<file path="src/rtl/stream_check_monitor.sv">
// stream_check_monitor: in-hardware scoreboard. Expected words are queued in a
// FIFO and each inspected word is compared against the oldest queued word.
// Keeps saturating test/error totals, per-group summaries and a registered
// record of the first and latest mismatches.
module stream_check_monitor #(
    parameter int W     = 8,
    parameter int DEPTH = 16,
    parameter int CNT_W = 16
) (
    input  logic             clk,
    input  logic             rst,
    input  logic [W-1:0]     exp_data,
    input  logic             exp_valid,
    output logic             exp_ready,
    input  logic [W-1:0]     ins_data,
    input  logic             ins_valid,
    output logic             ins_ready,
    input  logic             group_begin,
    input  logic             group_end,
    output logic [CNT_W-1:0] test_count,
    output logic [CNT_W-1:0] error_count,
    output logic [CNT_W-1:0] group_tests,
    output logic [CNT_W-1:0] group_errors,
    output logic             group_done,
    output logic             group_pass,
    output logic             in_group,
    output logic             fail_pulse,
    output logic [W-1:0]     fail_exp,
    output logic [W-1:0]     fail_ins,
    output logic [CNT_W-1:0] fail_index,
    output logic [CNT_W-1:0] first_fail_index,
    output logic             all_ok
);

    localparam int AW = $clog2(DEPTH);

    typedef enum logic {ST_IDLE, ST_OPEN} grp_state_t;

    // Counters stick at all-ones instead of wrapping.
    function automatic logic [CNT_W-1:0] sat_inc(input logic [CNT_W-1:0] v);
        return (v == {CNT_W{1'b1}}) ? v : v + 1'b1;
    endfunction

    logic [W-1:0]     mem [DEPTH];
    logic [AW:0]      wr_ptr, rd_ptr;
    logic             full, empty, push, pop, mismatch;
    logic [W-1:0]     head;
    logic [CNT_W-1:0] test_next, error_next;
    logic [CNT_W-1:0] snap_t, snap_e;
    grp_state_t       state_q, state_d;
    logic             snap_load, grp_close;

    // Extra wrap bit distinguishes full from empty when the index bits match.
    assign full      = (wr_ptr[AW-1:0] == rd_ptr[AW-1:0]) && (wr_ptr[AW] != rd_ptr[AW]);
    assign empty     = (wr_ptr == rd_ptr);
    assign exp_ready = !full;
    assign ins_ready = !empty;
    assign push      = exp_valid && !full;
    assign pop       = ins_valid && !empty;
    assign head      = mem[rd_ptr[AW-1:0]];
    assign mismatch  = pop && (ins_data != head);

    // Post-update totals; group snapshots and closes see this cycle's compare.
    assign test_next  = pop      ? sat_inc(test_count)  : test_count;
    assign error_next = mismatch ? sat_inc(error_count) : error_count;

    assign in_group = (state_q == ST_OPEN);
    assign all_ok   = (error_count == '0);

    // FIFO storage: data only, never reset.
    always_ff @(posedge clk) begin
        if (push) mem[wr_ptr[AW-1:0]] <= exp_data;
    end

    // FIFO pointers and running totals.
    always_ff @(posedge clk) begin
        if (rst) begin
            wr_ptr      <= '0;
            rd_ptr      <= '0;
            test_count  <= '0;
            error_count <= '0;
        end else begin
            if (push) wr_ptr <= wr_ptr + 1'b1;
            if (pop)  rd_ptr <= rd_ptr + 1'b1;
            test_count  <= test_next;
            error_count <= error_next;
        end
    end

    // Registered mismatch record, visible the cycle after the compare.
    always_ff @(posedge clk) begin
        if (rst) begin
            fail_pulse       <= 1'b0;
            fail_exp         <= '0;
            fail_ins         <= '0;
            fail_index       <= '0;
            first_fail_index <= '0;
        end else begin
            fail_pulse <= mismatch;
            if (mismatch) begin
                fail_exp   <= head;
                fail_ins   <= ins_data;
                fail_index <= test_next;
                if (first_fail_index == '0) first_fail_index <= test_next;
            end
        end
    end

    // Group FSM state register.
    always_ff @(posedge clk) begin
        if (rst) state_q <= ST_IDLE;
        else     state_q <= state_d;
    end

    // Group FSM next state: a begin while open restarts the group; begin with
    // end while open closes the old group and opens a new one.
    always_comb begin
        state_d   = state_q;
        snap_load = 1'b0;
        grp_close = 1'b0;
        case (state_q)
            ST_IDLE: begin
                if (group_begin) begin
                    state_d   = ST_OPEN;
                    snap_load = 1'b1;
                end
            end
            ST_OPEN: begin
                if (group_end) begin
                    grp_close = 1'b1;
                    if (group_begin) snap_load = 1'b1;
                    else             state_d   = ST_IDLE;
                end else if (group_begin) begin
                    snap_load = 1'b1;
                end
            end
            default: state_d = ST_IDLE;
        endcase
    end

    // Group snapshots and closed-group summary.
    always_ff @(posedge clk) begin
        if (rst) begin
            snap_t       <= '0;
            snap_e       <= '0;
            group_tests  <= '0;
            group_errors <= '0;
            group_pass   <= 1'b0;
            group_done   <= 1'b0;
        end else begin
            group_done <= grp_close;
            if (grp_close) begin
                group_tests  <= test_next - snap_t;
                group_errors <= error_next - snap_e;
                group_pass   <= (error_next == snap_e);
            end
            if (snap_load) begin
                snap_t <= test_next;
                snap_e <= error_next;
            end
        end
    end

endmodule

</file>
<file path="config.mk">
export PLATFORM = asap7
export DESIGN_NAME = stream_check_monitor
export DESIGN_NICKNAME = d
export VERILOG_FILES = /design/src/rtl/stream_check_monitor.sv
export SDC_FILE = /design/constraint.sdc
export NUM_CORES = 1
export LEC_CHECK = 0
export ABC_AREA = 1
export BUFFER_PORTS_ARGS = -buffer_cell BUFx3_ASAP7_75t_R
export CORE_UTILIZATION = 60
export CORNER = TC
export DETAILED_ROUTE_END_ITERATION = 6
export GPL_ROUTABILITY_DRIVEN = 0
export GPL_TIMING_DRIVEN = 0
export PLACE_DENSITY = 0.81
export SYNTH_ARGS = -nofsm -noshare
export SYNTH_HDL_FRONTEND = slang
export SYNTH_SLANG_ARGS = --single-unit
</file>
<file path="constraint.sdc">
# times in ps, capacitances in fF
create_clock -name clk -period 722 [get_ports clk]
set_input_delay 72.2 -clock clk [delete_from_list [all_inputs] [get_ports clk]]
set_output_delay 72.2 -clock clk [all_outputs]
set_load 1 [all_outputs]
</file>
==> metrics, run 1 <==
result of the run=finished, final reports clean; fraction of the core area covered by cells at the end of the flow=0.672; part of the total power dissipated in the clock network=0.276; sequential element share of the synthesized area=0.346; crit share post-route=0.867; die boundary width=22.2 um; sequential fraction of design power=0.420; per-cell routed wire length=2.32 um; Cells after Synth=2,046; effective utilization at floorplan=0.607; postcts setup bufs=0; peak supply drop=1.69 mV; commonest register cell after synthesis=DFFHQNx1; Pwr Density=5190 mW/mm2; crit start category=flop; wire length of the first global-routing pass=8570 um; clock tree buffer depth=3; Unique masters post-synth=41; Final Cell Area=270 um2; Critical Path Sink Type=flop; data arrival time at the worst-slack endpoint=708 ps; number of input and output port buffers inserted=138; initial DRC count=277; clock transition at the registers of the reported paths=16 ps; Antenna Violating Nets Remaining=0; clock buffer count from CTS=36; Crit path required time=804 ps; Cell Area, Synth=244 um2; Internal=961 uW; commonest cells after routing, fill and taps aside=296 x INVx1, 290 x DFFHQNx1, 270 x NOR2x1, 226 x AO21x1, 177 x NAND2x1; standby leakage power=259 nW; final-layout worst hold slack=9.78 ps; Clock Skews=7.63 ps; hold bufs inserted after CTS=16; nets in the synthesized netlist=2,071; Pre-antenna DRT Iters=4; most common library cell in the layout ignoring fill and taps=INVx1; die extent in y=22.2 um; via total after detailed routing=17.8k; H-tree Lvls=2; final period demand of the worst path=626 ps; Hold Vio Cnt, Final=0; clk sinks=290; sum of overflow across all layers after global routing=0; area used by multi-input combinational logic=136 um2; estimated wirelength of the detail-placed design=4380 um; M2 wire length=1920 um; unrepaired setup endpoints after global routing=false; post-synthesis register bit count=290; share of flip-flops with an asynchronous set or reset after synthesis=0; number of global-route vias before repair=16.5k; DRC errors left=0; number of vias per cell after detailed routing=7.37; class of the tightest hold or removal check=in2reg; final setup vio count=0; setup TNS=0 ps; share of layout cells above drive strength 1=0.267; synth warn=1; reported net switching power=443 uW; dpl cell area=261 um2; Antenna Diode Count=0; max-cap violations=0; die area=492 um2; Least-Margin Pin Slew=116 ps; NumNets Final=2,264; combinational group share of total power=0.304; final wirelength=5580 um; CP Max Fanout=10; Post-CTS Resized=0; largest net degree at the start of global routing=12; total routing resource utilization after global routing=0.138; critical path class=reg2reg; mean cell area of the mapped netlist=0.119 um2; Clock Tree Root=BUFx4; sequential cell area=84.6 um2; Max Fclk=1.60 GHz; length of routed M3 wiring=2910 um; headroom to the max-slew limit=0.637; core footprint=402 um2; Final Slew Violations=0; area growth from synthesis to final layout=10.8%; Skew-Pair Late Insertion Delay=100 ps; fillers=2,129; M4 wirelength from detailed routing=598 um; TritonCTS clock tree=built; io pins=141; floorplan row count=74; sw frac=0.315
==> sequential cells by signal (all words and copies together), names as in the netlist, 16 cells and up, named ones only <==
| register | flops |
|---|---|
| error_count | 16 |
| fail_index | 16 |
| first_fail_index | 16 |
| group_errors | 16 |
| group_tests | 16 |
| mem | 128 |
| snap_e | 16 |
| snap_t | 16 |
| test_count | 16 |
==> layout make-up <==
cell class,count,area share
inverters,303,0.0499
clock inverters,2,0.000539
plain buffers,111,0.0372
repair buffers,155,0.0492
multi-input cells,1342,0.503
clock buffers,60,0.0314
flip-flops and latches,290,0.313
well taps,148,0.0160
==> Yosys cell counts (12+ instances only) <==
master | instances | area share
NAND3x1 | 23 | 0.015
XNOR2x2 | 14 | 0.0092
AND2x2 | 85 | 0.030
OA22x2 | 12 | 0.0072
NAND2x2 | 12 | 0.0072
OAI21x1 | 116 | 0.055
XOR2x2 | 39 | 0.026
DFFHQNx1 | 290 | 0.35
NOR2x1 | 270 | 0.097
AND3x1 | 53 | 0.019
OA211x2 | 16 | 0.0076
BUFx2 | 77 | 0.023
INVx1 | 296 | 0.053
AOI21x1 | 165 | 0.079
NAND2x1 | 177 | 0.063
AO21x1 | 226 | 0.081
OA21x2 | 80 | 0.033
==> worst max-delay path: stages, from the launching register on <==
cell and delay, ps:
DFFHQNx1 60, BUFx12f 26, INVx11 17, BUFx6f 27, AOI21x1 13, AOI21x1 16
AOI21x1 14, NAND2x1 30, INVx1 17, OAI21x1 16, NAND2x1 12, NOR2x1 13
NAND2x1 16, OAI21x1 51, BUFx6f 42, NAND2x1 19, AOI21x1 24, INVx2 16
FAx1 24, INVx1 21, NAND3x1 27, NAND2x1 22, AO21x1 27, XOR2x2 27
AOI21x1 12
==> kinds of logic (layout without fill, tap and decap cells) <==
group	Yosys count	in the layout	share of synthesized area
XOR/XNOR	55	55	0.0363
AND/OR/NAND/NOR	659	659	0.249
flip-flops	290	290	0.346
AO/OA/AOI/OAI	622	622	0.267
adder cells (fa/ha/maj)	6	6	0.00412
buffers and inverters	414	631	0.0965
==> per-layer routing <==
metal	GRT usage	up-vias	share of wire
M1	-	6914	-
M7	0	-	0
M6	0	0	0
M5	0.0287	0	0.028
M4	0.0308	164	0.11
M2	0.301	9576	0.34
M3	0.307	1105	0.52
==> metrics by stage <==
| step | instances | power, mW | setup WS, ps |
|---|---|---|---|
| after floorplan | 2046 | 0.952 | 174 |
| after global placement | 2332 | 1.02 | 106 |
| after detailed placement | 2332 | 1.03 | 102 |
| after CTS | 2410 | 1.40 | 98.8 |
| after global routing | 2411 | 1.44 | 67.2 |
| final | 2411 | 1.40 | 96.2 |
==> power groups by stage <==
stage,sequential (mW),combinational [mW],clock (mW)
after detailed placement,0.605,0.423,0
after floorplan,0.601,0.351,0
after CTS,0.591,0.426,0.387
after global routing,0.593,0.445,0.403
after global placement,0.604,0.418,0
final,0.590,0.426,0.387
==> worst paths after layout <==
kind / cells past startpoint / to / start / slack, ps
worst min-delay path: 3 / wr_ptr[0]$_SDFFE_PP0P_ / exp_valid / 10
worst max register to register: 24 / group_errors[8]$_SDFFE_PP0P_ / flop / 96
worst min register to register: 1 / group_tests[1]$_SDFFE_PP0P_ / group_tests[1]$_SDFFE_PP0P_ / 53
worst max-delay path: 24 / group_errors[8]$_SDFFE_PP0P_ / flop / 96
Power figures use the tool's default switching activity.
==> run 2: changes to the inputs <==
Settings changed: CTS_BUF_LIST set to BUFx4_ASAP7_75t_R BUFx8_ASAP7_75t_R BUFx16f_ASAP7_75t_R.
==> run 2 against run 1 <==
Register-to-register slack worse by 4 ps. Final cell count stayed put. Clock-buffer cell count is 3 lower. Clock power is 3% higher. First-iteration DRC count is 7.2% lower. Largest power group unchanged.
==> metrics, run 2 (synthesis gave the netlist of run 1 again) <==
TritonCTS clock tree=built; die extent in y=22.2 um (unchanged); total routing resource utilization after global routing=0.138 (about the same); Largest register FFs=128 (unchanged); worst reg2reg path depth=25 (+4.2%); H-tree Lvls=2 (unchanged); busiest layer in global routing=M3; postcts setup bufs=0 (unchanged); fraction of the core area covered by cells at the end of the flow=0.673 (+0.000870); Skew-Pair Late Insertion Delay=101 ps (about the same); final wirelength=5580 um (unchanged); class of the tightest hold or removal check=in2reg; estimated wirelength of the detail-placed design=4380 um (unchanged); number of vias per cell after detailed routing=7.37 (about the same); Final Power=1.42 mW (+0.80%); Pre-antenna DRT Iters=4 (unchanged); Hold Vio Cnt, Final=0 (unchanged); GR Util M3=0.308 (+0.000491); clk sinks=290 (unchanged); Pwr Density=5230 mW/mm2 (+0.67%); wire length of the first global-routing pass=8570 um (about the same); unrepaired setup endpoints after global routing=false; effective utilization at floorplan=0.607 (unchanged); via total after detailed routing=17.8k (-0.0056%); die boundary width=22.2 um (unchanged); endpoint of the worst register-to-register path=group_errors[10]$_SDFFE_PP0P_; Largest delay share family, worst path=buffers and inverters; DRC errors left=0 (unchanged); buffer and inverter count on the worst path=8 (+1); Stages on worst setup path=25 (+4.2%); Antenna Diode Count=0 (unchanged); Max Fclk=1.59 GHz (-0.61%); number of input and output port buffers inserted=138 (unchanged); Least-Margin Pin Slew=116 ps (-0.353 ps); Crit path required time=805 ps (about the same); critical path capture point=group_errors[10]$_SDFFE_PP0P_; Reg2Reg Setup Slack=92 ps (-4 ps); commonest cells after routing, fill and taps aside=296 x INVx1, 290 x DFFHQNx1, 270 x NOR2x1, 226 x AO21x1, 177 x NAND2x1; Post-CTS Resized=0 (unchanged); CP Max Fanout=10 (unchanged); NumNets Final=2,264 (unchanged); critical path class=reg2reg; clock buffer count from CTS=36 (unchanged); die area=492 um2 (unchanged); result of the run=finished, final reports clean; fillers=2,121 (-0.38%); Final Worst Setup Slack=92.3 ps (-3.86 ps); critical path's most frequent cell=AOI21x1; core footprint=402 um2 (unchanged); setup TNS=0 ps (unchanged); headroom to the max-slew limit=0.638 (+0.00110); Antenna Violating Nets Remaining=0 (unchanged); pre-CTS setup slack=102 ps (unchanged); clock tree buffer depth=3 (unchanged); area used by multi-input combinational logic=136 um2 (unchanged); Placed Instances=2,332 (unchanged); area growth from synthesis to final layout=10.9%; final period demand of the worst path=630 ps (+3.86 ps); share of layout cells above drive strength 1=0.267 (unchanged); floorplan row count=74 (unchanged); sequential cell area=84.6 um2 (unchanged); most common library cell in the layout ignoring fill and taps=INVx1; number of global-route vias before repair=16.5k (+0.16%); sum of overflow across all layers after global routing=0 (unchanged); initial DRC count=257 (-7.2%); standby leakage power=260 nW (+0.24%); Clock Tree Root=BUFx4; crit start category=flop; final cell count without fillers=2,411 (unchanged); data arrival time at the worst-slack endpoint=712 ps (+4 ps); max-cap violations=0 (unchanged); clock transition at the registers of the reported paths=15 ps (about the same); Critical Path Sink Type=flop; largest net degree at the start of global routing=12 (unchanged); maximum single-stage delay on the critical path=60 ps (about the same); Final Slew Violations=0 (unchanged); peak supply drop=1.75 mV (+3.3%); final setup vio count=0 (unchanged); library cell contributing the largest single delay on the critical path=DFFHQNx1; crit share post-route=0.872 (+0.00535); per-cell routed wire length=2.32 um (unchanged); M2 Track Usage GR=0.301 (unchanged); GRT M4 Usage=0.0311 (+0.000319); io pins=141 (unchanged); Clock Skews=7.90 ps (+0.274 ps)
[run 2: changes by cell type in the layout (fill, tap and decap cells not counted)]
cell / change
BUFx10: -3
BUFx8: +7
INVx2: +3
BUFx2: -13
BUFx4: +13
BUFx4f: -7
[run 2: timing repair]
item / 4_1_cts / 5_1_grt
endpoints found under the hold margin: 41 / 4
setup endpoints to repair: 0 / 0
hold buffers: 15 / 2
[run 2: cell type report]
class | count | area share
Clock inverter | 5 | 0.00118
Tap cell | 148 | 0.0159
Clock buffer | 57 | 0.0320
Multi-Input combinational cell | 1342 | 0.502
Buffer | 111 | 0.0372
Sequential cell | 290 | 0.312
Inverter | 303 | 0.0498
Timing Repair Buffer | 155 | 0.0492
[run 2: how the worst min path moves through the flow]
stage	start	endpoint	slack [ps]	depth (start not counted)
finish	exp_valid	wr_ptr[0]$_SDFFE_PP0P_	10	3
global route	exp_valid	wr_ptr[0]$_SDFFE_PP0P_	4	3
CTS	ins_data[4]	fail_ins[4]$_SDFFE_PP0P_	0.5	2
detailed placement	group_tests[1]$_SDFFE_PP0P_	group_tests[1]$_SDFFE_PP0P_	53	1
global placement	group_tests[1]$_SDFFE_PP0P_	group_tests[1]$_SDFFE_PP0P_	53	1
floorplan	group_errors[1]$_SDFFE_PP0P_	group_errors[1]$_SDFFE_PP0P_	51	1
[run 2: metrics by stage]
stage               instance area (um2)  hold slack (ps)
floorplan                           244             51.4
detailed placement                  261             53.2
global placement                    261             52.8
CTS                                 271            0.501
global route                        271             4.08
finish                              271             9.82
[run 2: worst reg2reg max path, stage delays in order (launching register included)]
cell,delay [ps]
DFFHQNx1,60
BUFx12f,26
INVx11,24
BUFx6f,30
AOI21x1,16
AOI21x1,16
AOI21x1,14
NAND2x1,31
INVx1,19
OAI21x1,16
NAND2x1,12
NOR2x1,13
NAND2x1,16
OAI21x1,52
BUFx6f,45
NAND2x1,20
AOI21x1,24
INVx2,17
FAx1,24
INVx1,22
NAND3x1,28
OAI21x1,21
INVx1,15
OAI21x1,15
OR2x2,28
AOI21x1,12
[run 2: power breakdown]
part	leakage, nW	total (mW)	switching [mW]	internal (mW)
Sequential	64.2	0.590	0.0364	0.554
Clock	11.8	0.399	0.171	0.227
Combinational	184	0.426	0.234	0.192
[run 2: routing by layer]
metal | wire [um] | part of all wire | vias to the layer above
M3 | 2910 | 0.52 | 1072
M4 | 586 | 0.10 | 167
M7 | 0 | 0 | -
M1 | - | - | 6914
M2 | 1940 | 0.35 | 9605
M5 | 151 | 0.027 | 0
M6 | 0 | 0 | 0
==> run 3: changes to the inputs <==
Settings changed: CORE_ASPECT_RATIO set to 2.
==> run 3 against run 2 <==
Power decreased by 6.6%. Largest cell class unchanged. Worst hold slack improved by 3.3 ps. Clock power decreased by 24%. Combinational power about the same. Critical endpoint is now group_errors[8]$_SDFFE_PP0P_. Final cell count increased by 0.33%. Setup slack got worse by 15 ps.
==> metrics, run 3 (synthesis gave the netlist of run 1 again) <==
result of the run=finished, final reports clean; core footprint=403 um2 (about the same); commonest cells after routing, fill and taps aside=296 x INVx1, 290 x DFFHQNx1, 270 x NOR2x1, 226 x AO21x1, 177 x NAND2x1; Post-CTS Resized=0 (unchanged); TritonCTS clock tree=built; number of input and output port buffers inserted=138 (unchanged); M4 wirelength from detailed routing=479 um (-18%); standby leakage power=255 nW (-1.9%); Crit path required time=791 ps (-14 ps); Antenna Diode Count=0 (unchanged); final cell count without fillers=2,419 (+0.33%); H-tree Lvls=1 (-1); floorplan row count=105 (+42%); Final Power=1.32 mW (-6.6%); sequential fraction of design power=0.445 (+0.028); Pwr Density=4930 mW/mm2 (-5.6%); Skew-Pair Late Insertion Delay=86 ps (-15 ps); io pins=141 (unchanged); share of layout cells above drive strength 1=0.249 (-0.0179); combinational group share of total power=0.324 (+0.023); Critical Path Sink Type=flop; crit share post-route=0.893 (+0.0212); NumNets Final=2,226 (-1.7%); Hold Vio Cnt, Final=0 (unchanged); Least-Margin Pin Slew=122 ps (+5.63 ps); Largest register FFs=128 (unchanged); fillers=2,196 (+3.5%); critical path class=reg2reg; data arrival time at the worst-slack endpoint=714 ps (about the same); wire length of the first global-routing pass=8950 um (+4.3%); clk sinks=290 (unchanged); postcts setup bufs=0 (unchanged); part of the total power dissipated in the clock network=0.231 (-0.051); dpl cell area=262 um2 (+0.69%); DRC errors left=0 (unchanged); crit start category=flop; estimated wirelength of the detail-placed design=4930 um (+13%); final setup vio count=0 (unchanged); Internal=882 uW (-9.4%); Clock Skews=9.81 ps (+1.90 ps); sw frac=0.333 (+0.0204); final period demand of the worst path=645 ps (+15.3 ps); Antenna Violating Nets Remaining=0 (unchanged); clock transition at the registers of the reported paths=22 ps (+7 ps); die boundary width=16.3 um (-27%); length of routed M3 wiring=3480 um (+20%); hold bufs inserted after CTS=0 (-15); Final Cell Area=268 um2 (-1.1%); most common library cell in the layout ignoring fill and taps=INVx1; class of the tightest hold or removal check=in2reg; area used by multi-input combinational logic=136 um2 (unchanged); Placed Instances=2,394 (+2.7%); clock tree buffer depth=3 (unchanged); per-cell routed wire length=2.46 um (+6.4%); clock buffer count from CTS=15 (-58%); Final Slew Violations=0 (unchanged); initial DRC count=302 (+18%); number of vias per cell after detailed routing=7.20 (-2.3%); M2 wire length=1710 um (-12%); Final Worst Setup Slack=77.0 ps (-15.3 ps); effective utilization at floorplan=0.606 (about the same); unrepaired setup endpoints after global routing=false; pre-CTS setup slack=89.1 ps (-13.4 ps); largest net degree at the start of global routing=29 (+17); via total after detailed routing=17.4k (-1.9%); CP Max Fanout=10 (unchanged); sequential cell area=84.6 um2 (unchanged); area growth from synthesis to final layout=9.71%; die area=496 um2 (+0.99%); Max Fclk=1.55 GHz (-2.4%); peak supply drop=2.29 mV (+31%); fraction of the core area covered by cells at the end of the flow=0.665 (-0.00752); number of global-route vias before repair=16.5k (+0.22%); Clock Tree Root=BUFx8; die extent in y=30.5 um (+38%); final-layout worst hold slack=13.2 ps (+3.35 ps); total routing resource utilization after global routing=0.145 (+0.00605); headroom to the max-slew limit=0.620 (-0.0176); final wirelength=5960 um (+6.8%); sum of overflow across all layers after global routing=0 (unchanged); setup TNS=0 ps (unchanged); reported net switching power=439 uW (-0.52%); max-cap violations=0 (unchanged); Pre-antenna DRT Iters=4 (unchanged)
-- run 3: changes by cell type in the layout (fill, tap and decap cells not counted), sizes merged --
cell	delta
INV	+3
BUF	-58
CKINVDC	+1
-- run 3: final timing paths --
check	startpoint	end	slack, ps	cells past startpoint
setup / recovery	flop	group_errors[8]$_SDFFE_PP0P_	77	24
hold / removal	exp_data[5]	mem[14][5]$_DFFE_PP_	13	2
setup reg to reg	flop	group_errors[8]$_SDFFE_PP0P_	77	24
hold reg to reg	group_tests[1]$_SDFFE_PP0P_	group_tests[1]$_SDFFE_PP0P_	53	1
-- run 3: worst max-delay path: stages (launching register included) --
cell and delay, ps:
DFFHQNx1 62, BUFx12f 26, INVx11 12, BUFx6f 27, AOI21x1 20, OAI21x1 17, AOI21x1 15, NAND2x1 21
NAND2x2 26, XNOR2x2 41, NAND2x1 12, NOR2x1 16, AOI21x1 20, BUFx6f 33, BUFx6f 27, NAND2x1 19
AOI21x1 24, INVx2 17, FAx1 25, INVx1 21, NAND3x1 28, NAND2x1 24, AO21x1 29, XOR2x2 27
AOI21x1 11
-- run 3: per-layer routing --
metal / part of all wire / track usage
M2: 0.29 / 0.258
M6: 0 / 0
M3: 0.58 / 0.360
M7: 0 / 0
M5: 0.049 / 0.0479
M4: 0.080 / 0.0203
-- run 3: area by class of cell --
cell class,count,share of cell area
buffer,111,0.0376
timing repair buffer,138,0.0451
clock buffer,16,0.0170
clock inverter,9,0.00359
tap,210,0.0229
inverter,303,0.0504
multi-input combinational,1342,0.508
sequential,290,0.316
-- run 3: power by group through the flow --
| stage | Combinational [mW] | Sequential, mW | Clock (mW) |
|---|---|---|---|
| finish | 0.428 | 0.588 | 0.305 |
| global route | 0.446 | 0.590 | 0.317 |
| CTS | 0.428 | 0.589 | 0.305 |
| detailed placement | 0.426 | 0.606 | 0 |
| global placement | 0.421 | 0.605 | 0 |
| floorplan | 0.351 | 0.601 | 0 |
